[src/rtl/mem_port_arbiter_pkg.sv]
// mem_port_arbiter_pkg: transaction, state and byte-enable definitions for the fetch/data memory arbiter
package mem_port_arbiter_pkg;

    typedef struct packed {
        logic [31:0] addr;
        logic [31:0] wdata;
        logic [3:0]  wstrb;
        logic        we;
    } mem_req_t;

    typedef enum logic [1:0] {IDLE, BUSY_I, BUSY_D} arb_state_t;

    localparam logic [3:0] WSTRB_NONE = 4'b0000;
    localparam logic [3:0] WSTRB_WORD = 4'b1111;

endpackage

[src/rtl/mem_port_arbiter_if.sv]
// mem_port_arbiter_if: fetch, data and backend handshake signals; slave = arbiter, master = pipeline plus backend
interface mem_port_arbiter_if;
    import mem_port_arbiter_pkg::*;

    logic        if_req;
    logic [31:0] if_addr;
    logic [31:0] if_rdata;
    logic        if_ready;
    logic        dm_req;
    logic        dm_we;
    logic [31:0] dm_addr;
    logic [31:0] dm_wdata;
    logic [3:0]  dm_wstrb;
    logic [31:0] dm_rdata;
    logic        dm_ready;
    logic        mem_valid;
    logic        mem_we;
    logic [31:0] mem_addr;
    logic [31:0] mem_wdata;
    logic [3:0]  mem_wstrb;
    logic        mem_ready;
    logic [31:0] mem_rdata;

    modport slave (
        input  if_req, if_addr, dm_req, dm_we, dm_addr, dm_wdata, dm_wstrb, mem_ready, mem_rdata,
        output if_rdata, if_ready, dm_rdata, dm_ready, mem_valid, mem_we, mem_addr, mem_wdata, mem_wstrb
    );

    modport master (
        output if_req, if_addr, dm_req, dm_we, dm_addr, dm_wdata, dm_wstrb, mem_ready, mem_rdata,
        input  if_rdata, if_ready, dm_rdata, dm_ready, mem_valid, mem_we, mem_addr, mem_wdata, mem_wstrb
    );

endinterface

[src/rtl/mem_port_arbiter.sv]
// mem_port_arbiter: shares one single-port memory between fetch and data ports; ARB_STARVE_GUARD_EN adds a fetch anti-starvation guard
module mem_port_arbiter
    import mem_port_arbiter_pkg::*;
#(
    parameter int STARVE_LIMIT = 4
) (
    input logic              clk,
    input logic              reset,
    mem_port_arbiter_if.slave bus
);

    arb_state_t state_q, state_d;
    mem_req_t   req_q, req_d;
    logic       valid_q, valid_d;
    logic       force_i;

    // grant selection in IDLE, completion handling while busy
    always_comb begin
        state_d = state_q;
        req_d   = req_q;
        valid_d = valid_q;
        case (state_q)
            IDLE: begin
                if (bus.dm_req && !force_i) begin
                    req_d   = '{addr: bus.dm_addr, wdata: bus.dm_wdata,
                                wstrb: bus.dm_we ? bus.dm_wstrb : WSTRB_NONE, we: bus.dm_we};
                    valid_d = 1'b1;
                    state_d = BUSY_D;
                end else if (bus.if_req) begin
                    req_d   = '{addr: bus.if_addr, wdata: req_q.wdata, wstrb: WSTRB_NONE, we: 1'b0};
                    valid_d = 1'b1;
                    state_d = BUSY_I;
                end else begin
                    valid_d = 1'b0;
                end
            end
            BUSY_I, BUSY_D: begin
                if (bus.mem_ready) begin
                    valid_d = 1'b0;
                    state_d = IDLE;
                end
            end
            default: begin
                valid_d = 1'b0;
                state_d = IDLE;
            end
        endcase
    end

    // state and held transaction registers
    always_ff @(posedge clk) begin
        if (reset) begin
            state_q <= IDLE;
            req_q   <= '0;
            valid_q <= 1'b0;
        end else begin
            state_q <= state_d;
            req_q   <= req_d;
            valid_q <= valid_d;
        end
    end

`ifdef ARB_STARVE_GUARD_EN
    logic [2:0] streak_q;

    assign force_i = bus.if_req && (streak_q == 3'(STARVE_LIMIT));

    // counts consecutive data grants made while a fetch is waiting
    always_ff @(posedge clk) begin
        if (reset || !bus.if_req)
            streak_q <= '0;
        else if (state_q == IDLE && state_d == BUSY_I)
            streak_q <= '0;
        else if (state_q == IDLE && state_d == BUSY_D)
            streak_q <= streak_q + 3'd1;
    end
`else
    logic unused_limit;

    assign force_i      = 1'b0;
    assign unused_limit = |STARVE_LIMIT;
`endif

    assign bus.mem_valid = valid_q;
    assign bus.mem_we    = req_q.we;
    assign bus.mem_addr  = req_q.addr;
    assign bus.mem_wdata = req_q.wdata;
    assign bus.mem_wstrb = req_q.wstrb;
    assign bus.if_ready  = (state_q == BUSY_I) && bus.mem_ready;
    assign bus.dm_ready  = (state_q == BUSY_D) && bus.mem_ready;
    assign bus.if_rdata  = bus.mem_rdata;
    assign bus.dm_rdata  = bus.mem_rdata;

endmodule

[src/flat_wrapper.sv]
// flat-port wrapper written by rule: the top's interface ports become plain ports
module mem_port_arbiter_flat import mem_port_arbiter_pkg::*;
#(
    parameter int STARVE_LIMIT = 4
)
  (clk, reset, bus_if_req, bus_if_addr, bus_dm_req, bus_dm_we, bus_dm_addr, bus_dm_wdata, bus_dm_wstrb, bus_mem_ready, bus_mem_rdata, bus_if_rdata, bus_if_ready, bus_dm_rdata, bus_dm_ready, bus_mem_valid, bus_mem_we, bus_mem_addr, bus_mem_wdata, bus_mem_wstrb);
  mem_port_arbiter_if bus_i ();
  input logic clk;
  input logic reset;
  input wire logic [$bits(bus_i.if_req)-1:0] bus_if_req;
  input wire logic [$bits(bus_i.if_addr)-1:0] bus_if_addr;
  input wire logic [$bits(bus_i.dm_req)-1:0] bus_dm_req;
  input wire logic [$bits(bus_i.dm_we)-1:0] bus_dm_we;
  input wire logic [$bits(bus_i.dm_addr)-1:0] bus_dm_addr;
  input wire logic [$bits(bus_i.dm_wdata)-1:0] bus_dm_wdata;
  input wire logic [$bits(bus_i.dm_wstrb)-1:0] bus_dm_wstrb;
  input wire logic [$bits(bus_i.mem_ready)-1:0] bus_mem_ready;
  input wire logic [$bits(bus_i.mem_rdata)-1:0] bus_mem_rdata;
  output wire logic [$bits(bus_i.if_rdata)-1:0] bus_if_rdata;
  output wire logic [$bits(bus_i.if_ready)-1:0] bus_if_ready;
  output wire logic [$bits(bus_i.dm_rdata)-1:0] bus_dm_rdata;
  output wire logic [$bits(bus_i.dm_ready)-1:0] bus_dm_ready;
  output wire logic [$bits(bus_i.mem_valid)-1:0] bus_mem_valid;
  output wire logic [$bits(bus_i.mem_we)-1:0] bus_mem_we;
  output wire logic [$bits(bus_i.mem_addr)-1:0] bus_mem_addr;
  output wire logic [$bits(bus_i.mem_wdata)-1:0] bus_mem_wdata;
  output wire logic [$bits(bus_i.mem_wstrb)-1:0] bus_mem_wstrb;
  assign bus_i.if_req = bus_if_req;
  assign bus_i.if_addr = bus_if_addr;
  assign bus_i.dm_req = bus_dm_req;
  assign bus_i.dm_we = bus_dm_we;
  assign bus_i.dm_addr = bus_dm_addr;
  assign bus_i.dm_wdata = bus_dm_wdata;
  assign bus_i.dm_wstrb = bus_dm_wstrb;
  assign bus_i.mem_ready = bus_mem_ready;
  assign bus_i.mem_rdata = bus_mem_rdata;
  assign bus_if_rdata = bus_i.if_rdata;
  assign bus_if_ready = bus_i.if_ready;
  assign bus_dm_rdata = bus_i.dm_rdata;
  assign bus_dm_ready = bus_i.dm_ready;
  assign bus_mem_valid = bus_i.mem_valid;
  assign bus_mem_we = bus_i.mem_we;
  assign bus_mem_addr = bus_i.mem_addr;
  assign bus_mem_wdata = bus_i.mem_wdata;
  assign bus_mem_wstrb = bus_i.mem_wstrb;
  mem_port_arbiter #(.STARVE_LIMIT(STARVE_LIMIT)) u_core (.clk(clk), .reset(reset), .bus(bus_i));
endmodule
[config.mk]
export PLATFORM = asap7
export DESIGN_NAME = mem_port_arbiter_flat
export DESIGN_NICKNAME = d
export VERILOG_FILES = /design/src/rtl/mem_port_arbiter_pkg.sv /design/src/rtl/mem_port_arbiter_if.sv /design/src/rtl/mem_port_arbiter.sv /design/src/flat_wrapper.sv
export SDC_FILE = /design/constraint.sdc
export NUM_CORES = 1
export LEC_CHECK = 0
export BUFFER_PORTS_ARGS = -buffer_cell BUFx2_ASAP7_75t_R
export CORE_MARGIN = 2.5
export CORE_UTILIZATION = 28
export CORNER = TC
export DETAILED_ROUTE_END_ITERATION = 10
export SLEW_MARGIN = 10
export SYNTH_ARGS = -nofsm -noshare
export SYNTH_HDL_FRONTEND = slang
export SYNTH_SLANG_ARGS = --single-unit
export TNS_END_PERCENT = 100
[constraint.sdc]
# times in ps, capacitances in fF
create_clock -name clk -period 560 [get_ports clk]
set_input_delay 84 -clock clk [delete_from_list [all_inputs] [get_ports clk]]
set_output_delay 84 -clock clk [all_outputs]
set_load 1 [all_outputs]
# Yosys cells after proc, flatten, opt, wreduce, memory -nomap -nowiden
# Cells that the tools add are included.
# totals
output_inout_bits,136
in_bits,138
ff_bits,72
wordCells,29
# op_classes
mux,11
reduce_logical,8
n_eq_ne,4
# ops
cell,count
69-bit two-way mux,2
2-bit two-way mux,3
2-bit AND reduction,3
4-bit two-way mux,1
2-bit case mux with 2 select lines,1
1-bit two-way mux,3
3-bit != test (second input constant),1
2-bit by 1-bit == test with 1-bit output (second input constant),1
2-bit == test (second input constant),1
1-bit logical AND,2
2-bit logical NOT,1
2-bit != test (second input constant),1
1-bit case mux with 2 select lines,1
2-bit nonzero test,1
2-bit OR reduction,1

# Depth between registers and ports, before layout
# Gate-level depths: netlist of the first run.
# logic_depth
depth_word,4
ltp_mapped,5
depth_no_buf,3

# Least setup slack after synthesis of the first run
# Ideal clock, no wire load.
# synth_timing
kind,in2reg
startpoint,in bus_dm_req
endpoint,reg u_core.req_q (netlist bit u_core.bus.mem_wdata[0])
required_ps,553.2
cell_stages,5
arrival_time_ps,224.2
setup_time_ps,6.8
setup_slack_ps,329.0
n_path_buf,2
path_cell_list,BUFx3 > NAND3x2 > BUFx3 > NAND2x1 > OA211x2
# synth_between
elab_chain_cells,1
word_cells_on_any_way,2
cone_classes,mux: 1; reduce/logical: 1
# synth_lines
item,line,source
start: declaration,flat_wrapper.sv:12,input wire logic [$bits(bus_i.dm_req)-1:0] bus_dm_req;
69-bit two-way mux or 2-bit AND reduction (tied branches),--,
end signal: assignment,mem_port_arbiter.sv:58,req_q <= req_d;
end: declaration,mem_port_arbiter.sv:13,"mem_req_t req_q, req_d;"
# Several ways; a longest one is shown, not always the timed one.
# A chain may end at the register's enable or synchronous reset.

# Worst setup path in the final report of the first run
# layout_timing
startpoint,in bus_dm_req
endpoint,reg u_core.req_q (netlist bit u_core.bus.mem_wdata[5])
# The elaborated chain is that of the path after synthesis.

==> results of run 1 <==
[critical path: stages]
cell and delay [ps]:
BUFx2 56, NAND3x2 109, BUFx6f 57, NAND2x1 13
OA211x2 36
[sequential cells by signal, summed over array words and instances, names as in the netlist]
register / count
u_core.bus.mem_wdata: 32
u_core.bus.mem_we: 1
u_core.bus.mem_wstrb: 4
u_core.state_q: 2
u_core.bus.mem_addr: 32
u_core.bus.mem_valid: 1
[layout make-up]
cell class              instances  area [sq um]
repair buffers                178         13.05
fillers                       893         120.7
flip-flops and latches         72         21.00
inverters                      74         3.251
clock buffers                  16         2.056
multi-input cells             218         21.46
well taps                     100         2.916
[per-layer routing]
layer  track usage  up-vias
M4         0.05053      154
M1               -     1585
M7               0        -
M3         0.07577      302
M2          0.1023     1949
M6        0.001753        0
M5         0.03177       29
[stage by stage]
stage / util / total power [mW] / area, sq um
2_1_floorplan: - / 0.2615 / 52.90
3_3_place_gp: 0.3344 / 0.2848 / 61.67
3_5_place_dp: 0.3344 / 0.2860 / 61.67
4_1_cts: 0.3455 / 0.4050 / 63.73
5_1_grt: 0.3455 / 0.4162 / 63.73
6_report: 0.3455 / 0.3999 / 63.73
[worst min-delay path by stage]
stage                         start              endpoint  slack [ps]  cells past startpoint
6_report                      reset  u_core.bus.mem_valid          32                      2
5_1_grt                       reset  u_core.bus.mem_valid          27                      2
4_1_cts                       reset  u_core.bus.mem_valid          30                      2
3_5_place_dp   u_core.bus.mem_valid  u_core.bus.mem_valid          67                      2
3_3_place_gp   u_core.bus.mem_valid  u_core.bus.mem_valid          66                      2
2_1_floorplan  u_core.bus.mem_valid  u_core.bus.mem_valid          63                      2
[power by group]
group,total [mW],internal [mW],switching [mW]
Clock,0.121,0.0672,0.0542
Combinational,0.0994,0.0573,0.0420
Sequential,0.179,0.171,0.00772
[cells by family after synthesis]
group	share of synthesized area
buffers and inverters	0.1974
and+or+nand+nor	0.1874
AOI/OAI and AO/OA	0.2153
DFF	0.3969
xor gates and xnor gates	0.003032
[cells in the mapped netlist]
cell,instances,area (sq um)
AND2x2,37,3.237
AND3x1,5,0.4374
AO21x1,33,2.887
AO32x1,4,0.4666
AOI21x1,1,0.1166
BUFx2,84,6.124
BUFx3,4,0.3499
BUFx6f,5,0.7290
DFFHQNx1,72,21.00
INVx1,74,3.237
NAND2x1,32,2.799
NAND3x2,1,0.2916
NOR2x1,3,0.2624
OA211x2,66,7.698
OA21x2,1,0.1021
OAI21x1,1,0.1166
OR2x2,32,2.799
OR3x1,1,0.08748
XNOR2x2,1,0.1604
==> flow_summary_export.csv, run 1 <==
group,metric,value,unit
cells_and_area,layout_commonest_cell,"BUFx2",
placement,place_congestion,0.5342,
global_routing,grt_pass1_wl,2.223,mm
clocking,post_cts_resized,0,
detailed_routing,wirelength_m2,565,um
timing,setup_ws,240.7,ps
clocking,cts_tree,"done",
detailed_routing,wire_per_inst,2.330,um
detailed_routing,via_per_inst,6.108,
timing,hold_slack,32.43,ps
clocking,cts.sinks,72,
timing,max_freq,3131,MHz
timing,hold_viol,0,
cells_and_area,area_growth,20.48,%
global_routing,grt_max_degree,76,
die,start_util,0.2868,
die,core-area,184.4,sq um
detailed_routing,wl_m3,516,um
synth,synth.net_count,595,
setup_path,r2r-end,"u_core.bus.mem_wdata[5]",
detailed_routing,first_iter_violations,140,
clocking,cts_made_buffers,9,
die,chipHeight,18.74,um
detailed_routing,wl_m4,304,um
timing,rsz0062_at_grt,"no",
power,power_density,6275,nW/um^2
power,leakage,53.88,nW
global_routing,grt_pass1_vias,3878,
timing,slew_headroom,0.2240,
die,rows,50,
die,io_pins,274,
detailed_routing,via_count,4019,
timing,fin_crit,319.3,ps
placement,io_buffers,177,
synth,ys_ff_latch,72,
min_path,hold_class,"in2reg",
cells_and_area,final_cell_mix,"BUFx2 (179), INVx1 (73), DFFHQNx1 (72)",
placement,dp_slack,175.4,ps
clocking,clk_latency,62,ps
detailed_routing,top_layer_used,"M6",
clocking,postCtsSetupBuffers,0,
clocking,root_buffer,"BUFx4",
cells_and_area,n_antenna_cell,0,
setup_path,crit_path_start,"bus_dm_req",
detailed_routing,drt_pre_antenna_iters,4,
flow_run,max_cap_viol_count,0,
placement,dp.cells,642,
timing,maxSlewViolCount,0,
detailed_routing,ant_nets,0,
timing,setup_viol,0,
cells_and_area,drive_above_1_share,0.5968,
setup_path,crit_required,615,ps
synth,yosys_warnings,1,
setup_path,cp-start-kind,"input port",
setup_path,cp.arrival,375,ps
placement,hpwlAfterDp,1.190,mm
synth,synth_area_per_cell,0.1157,sq um
global_routing,grt_use_total,0.05178,
setup_path,end_kind,"flop",
setup_path,worst-path-max-fanout,38,
setup_path,path_class,"in2reg",
power,vdd_drop_max,1.131,mV
synth,synth_cell_types,19,
cells_and_area,nNetsFinal,691,
cells_and_area,fin_cells,658,
global_routing,grt_overflow,0,
setup_path,r2r_cells,4,
clocking,holdBufCountCts,0,
synth,netlist_area,52.90,sq um
timing,fin_skew,2.820,ps
detailed_routing,wl,1.533,mm
setup_path,crit_end,"u_core.bus.mem_wdata[5]",
timing,tightest_slew,248.3,ps
setup_path,reg2reg_from,"u_core.state_q[0]",
setup_path,rrSetupSlack,255,ps
timing,fin_crit_sh,0.5703,
status,status,"complete, no violations",
timing,tns,0,ps
die,dieArea,351.3,sq um
synth,netlist_instances,457,
clocking,clock_path_buffers,2,
synth,ys_seq_area_frac,0.3969,
clocking,htreeDepth,3,
clocking,path_clk_slew,22,ps
die,fp.dieW,18.74,um
detailed_routing,drc,0,
(Power assumes the default switching activity.)
==> run 2: changes to the inputs <==
--- a/config.mk
+++ b/config.mk
@@ -5,6 +5,7 @@
 export SDC_FILE = /design/constraint.sdc
 export NUM_CORES = 1
 export LEC_CHECK = 0
+export ABC_AREA = 1
 export BUFFER_PORTS_ARGS = -buffer_cell BUFx2_ASAP7_75t_R
 export CORE_MARGIN = 2.5
 export CORE_UTILIZATION = 28
==> constraint.sdc (replaced) <==
# times in ps, capacitances in fF
create_clock -name clk -period 280 [get_ports clk]
set_input_delay 42 -clock clk [delete_from_list [all_inputs] [get_ports clk]]
set_output_delay 42 -clock clk [all_outputs]
set_load 1 [all_outputs]
==> run 2 against run 1 <==
Critical path depth stayed put. Clock skew is 0.40 ps higher. Sequential power is 98% higher. Combinational power grew to 2.7 times the previous value. Sequential share of layout area is 5.7 points lower. Core utilization is 0.12 points lower. Global-route usage is 0.45 points lower. Area after synthesis is 21% higher. Synthesized cell count is 23% higher. Via count is 10% higher. Critical endpoint is now u_core.bus.mem_addr[0].
==> flow_summary_export.csv, run 2 <==
group,metric,value,unit
synth,synth.net_count,702,
die,core-area,223.7,sq um
timing,max_freq,3922,MHz
clocking,clk_latency,63,ps
setup_path,cp-start-kind,"flop",
placement,place_congestion,0.4955,
cells_and_area,drive_above_1_share,0.3759,
timing,setup_viol,0,
cells_and_area,n_antenna_cell,0,
timing,hold_viol,0,
detailed_routing,wirelength_m2,606,um
detailed_routing,wl_m3,552,um
timing,setup_ws,25.03,ps
setup_path,reg2reg_from,"u_core.state_q[0]",
die,chipHeight,20.14,um
cells_and_area,area_growth,20.06,%
setup_path,cp_cell_sequence,"NAND2x2 -> NOR2x2 -> BUFx3 -> OAI21x1 -> NOR2x1",
setup_path,path_class,"reg2reg",
detailed_routing,wire_per_inst,1.950,um
synth,ys_ff_latch,72,
cells_and_area,layout_commonest_cell,"BUFx2",
power,vdd_drop_max,2.163,mV
synth,synth.top_cell.area_share,0.3272,
setup_path,slowest_delay,78,ps
synth,ys_top_cells_by_count,"NOR2x1 (108), INVx1 (105), OAI21x1 (96)",
clocking,postCtsSetupBuffers,0,
cells_and_area,final_cell_mix,"BUFx2 (211), NOR2x1 (108), INVx1 (105)",
placement,hpwlAfterDp,1.276,mm
synth,ys_seq_area_frac,0.3272,
power,internal_power,0.5469,mW
detailed_routing,via_count,4421,
power,power_frac_clock,0.243,
global_routing,grt_pass1_wl,2.404,mm
setup_path,worst-path-max-fanout,37,
placement,io_buffers,177,
clocking,root_buffer,"BUFx4",
power,pwr-share-seq,0.432,
timing,rsz0062_at_grt,"no",
power,power_density,10660,nW/um^2
clocking,cts_made_buffers,9,
timing,slew_headroom,0.5259,
status,status,"complete, no violations",
placement,dp_slack,24.65,ps
detailed_routing,ant_nets,0,
clocking,path_clk_slew,23,ps
power,p_sw_frac,0.3340,
detailed_routing,drt_pre_antenna_iters,3,
detailed_routing,via_per_inst,5.425,
clocking,holdBufCountCts,32,
cells_and_area,multi_input_area,29.85,sq um
power,finalPower,0.8213,mW
power,switching_power,0.2744,mW
detailed_routing,drc,0,
synth,synth_cell_types,21,
clocking,htreeDepth,3,
synth,netlist_area,64.17,sq um
die,dieArea,405.5,sq um
min_path,min-delay-start,"reset",
timing,fin_crit_sh,0.9106,
die,start_util,0.2868,
clocking,cts.sinks,72,
detailed_routing,wl,1.589,mm
detailed_routing,first_iter_violations,35,
global_routing,grt_pass1_vias,4172,
synth,synth_async_sr_flop_share,0,
die,fp.dieW,20.14,um
timing,tightest_slew,151.7,ps
synth,yosysTopAreaCell,"DFFHQNx1",
setup_path,crit_path_start,"u_core.state_q[0]",
min_path,hold_class,"in2reg",
clocking,cts_tree,"done",
timing,tns,0,ps
cells_and_area,nNetsFinal,838,
synth,netlist_instances,564,
synth,yosys_warnings,1,
clocking,post_cts_resized,0,
cells_and_area,regArea,21.00,sq um
global_routing,grt_max_degree,69,
setup_path,slowest_stage,"DFFHQNx1",
clocking,clock_path_buffers,2,
timing,hold_slack,5.393,ps
global_routing,grt_use_total,0.04728,
power,comb_power_share,0.325,
setup_path,cp.arrival,305,ps
die,io_pins,274,
global_routing,grt_overflow,0,
die,rows,55,
synth,synth.most_common_cell,"NOR2x1",
timing,fin_skew,3.218,ps
cells_and_area,fillCellCount,1132,
setup_path,end_kind,"flop",
power,leakage,58.81,nW
detailed_routing,wl_m4,278,um
synth,ys_top_cells_by_area,"DFFHQNx1 (33%), OAI21x1 (17%), NOR2x1 (15%)",
synth,synth_area_per_cell,0.1138,sq um
timing,maxSlewViolCount,0,
synth,synth_ff_type,"DFFHQNx1",
setup_path,crit_required,330,ps
flow_run,max_cap_viol_count,0,
timing,fin_crit,255.0,ps
run 2: final timing paths:
path	to	slack [ps]	cells after the start
hold reg to reg	u_core.bus.mem_addr[4]	67	3
setup / recovery	u_core.bus.mem_addr[0]	25	5
setup reg to reg	u_core.bus.mem_addr[0]	25	5
hold / removal	u_core.bus.mem_wstrb[1]	5	2
run 2: power by group through the flow:
stage	Clock [mW]	Combinational, mW	Sequential [mW]
after floorplan	0	0.215	0.367
after global placement	0	0.263	0.367
after detailed placement	0	0.264	0.368
after CTS	0.207	0.273	0.355
after global routing	0.216	0.286	0.356
final	0.199	0.267	0.355
run 2: stage by stage:
stage	util	instance area (sq um)	std cells
global route	0.3443	77.04	815
global placement	0.3268	73.10	767
CTS	0.3443	77.04	815
finish	0.3443	77.04	815
floorplan	-	64.17	564
detailed placement	0.3268	73.10	767
run 2: worst max-delay path: cells and delay by family, from the launching register on:
family	cells	cell delay, ps
flip-flops	1	78
AND/OR/NAND/NOR	3	52
AO/OA/AOI/OAI	1	25
buffers and inverters	1	65
run 2: final cells by class:
class,count,share of cell area
Clock buffer,14,0.01893
Clock inverter,2,0.001893
Multi-Input combinational cell,289,0.3874
Timing Repair Buffer,219,0.2146
Tap cell,110,0.04164
Sequential cell,72,0.2725
Inverter,109,0.06302
run 2: cell families (layout without fill, tap and decap cells):
kind of cell / count (synthesis) / in the layout / share of synthesized area
flip-flops: 72 / 72 / 0.3272
XOR/XNOR: 1 / 1 / 0.002499
AO/OA/AOI/OAI: 104 / 104 / 0.1888
AND/OR/NAND/NOR: 184 / 184 / 0.2738
buffers and inverters: 203 / 344 / 0.2077
run 2: per-layer routing:
layer	vias up	GRT usage
M1	1877	-
M2	2103	0.09519
M3	240	0.06929
M4	158	0.04479
M5	39	0.02832
M6	4	0.001624
M7	-	0
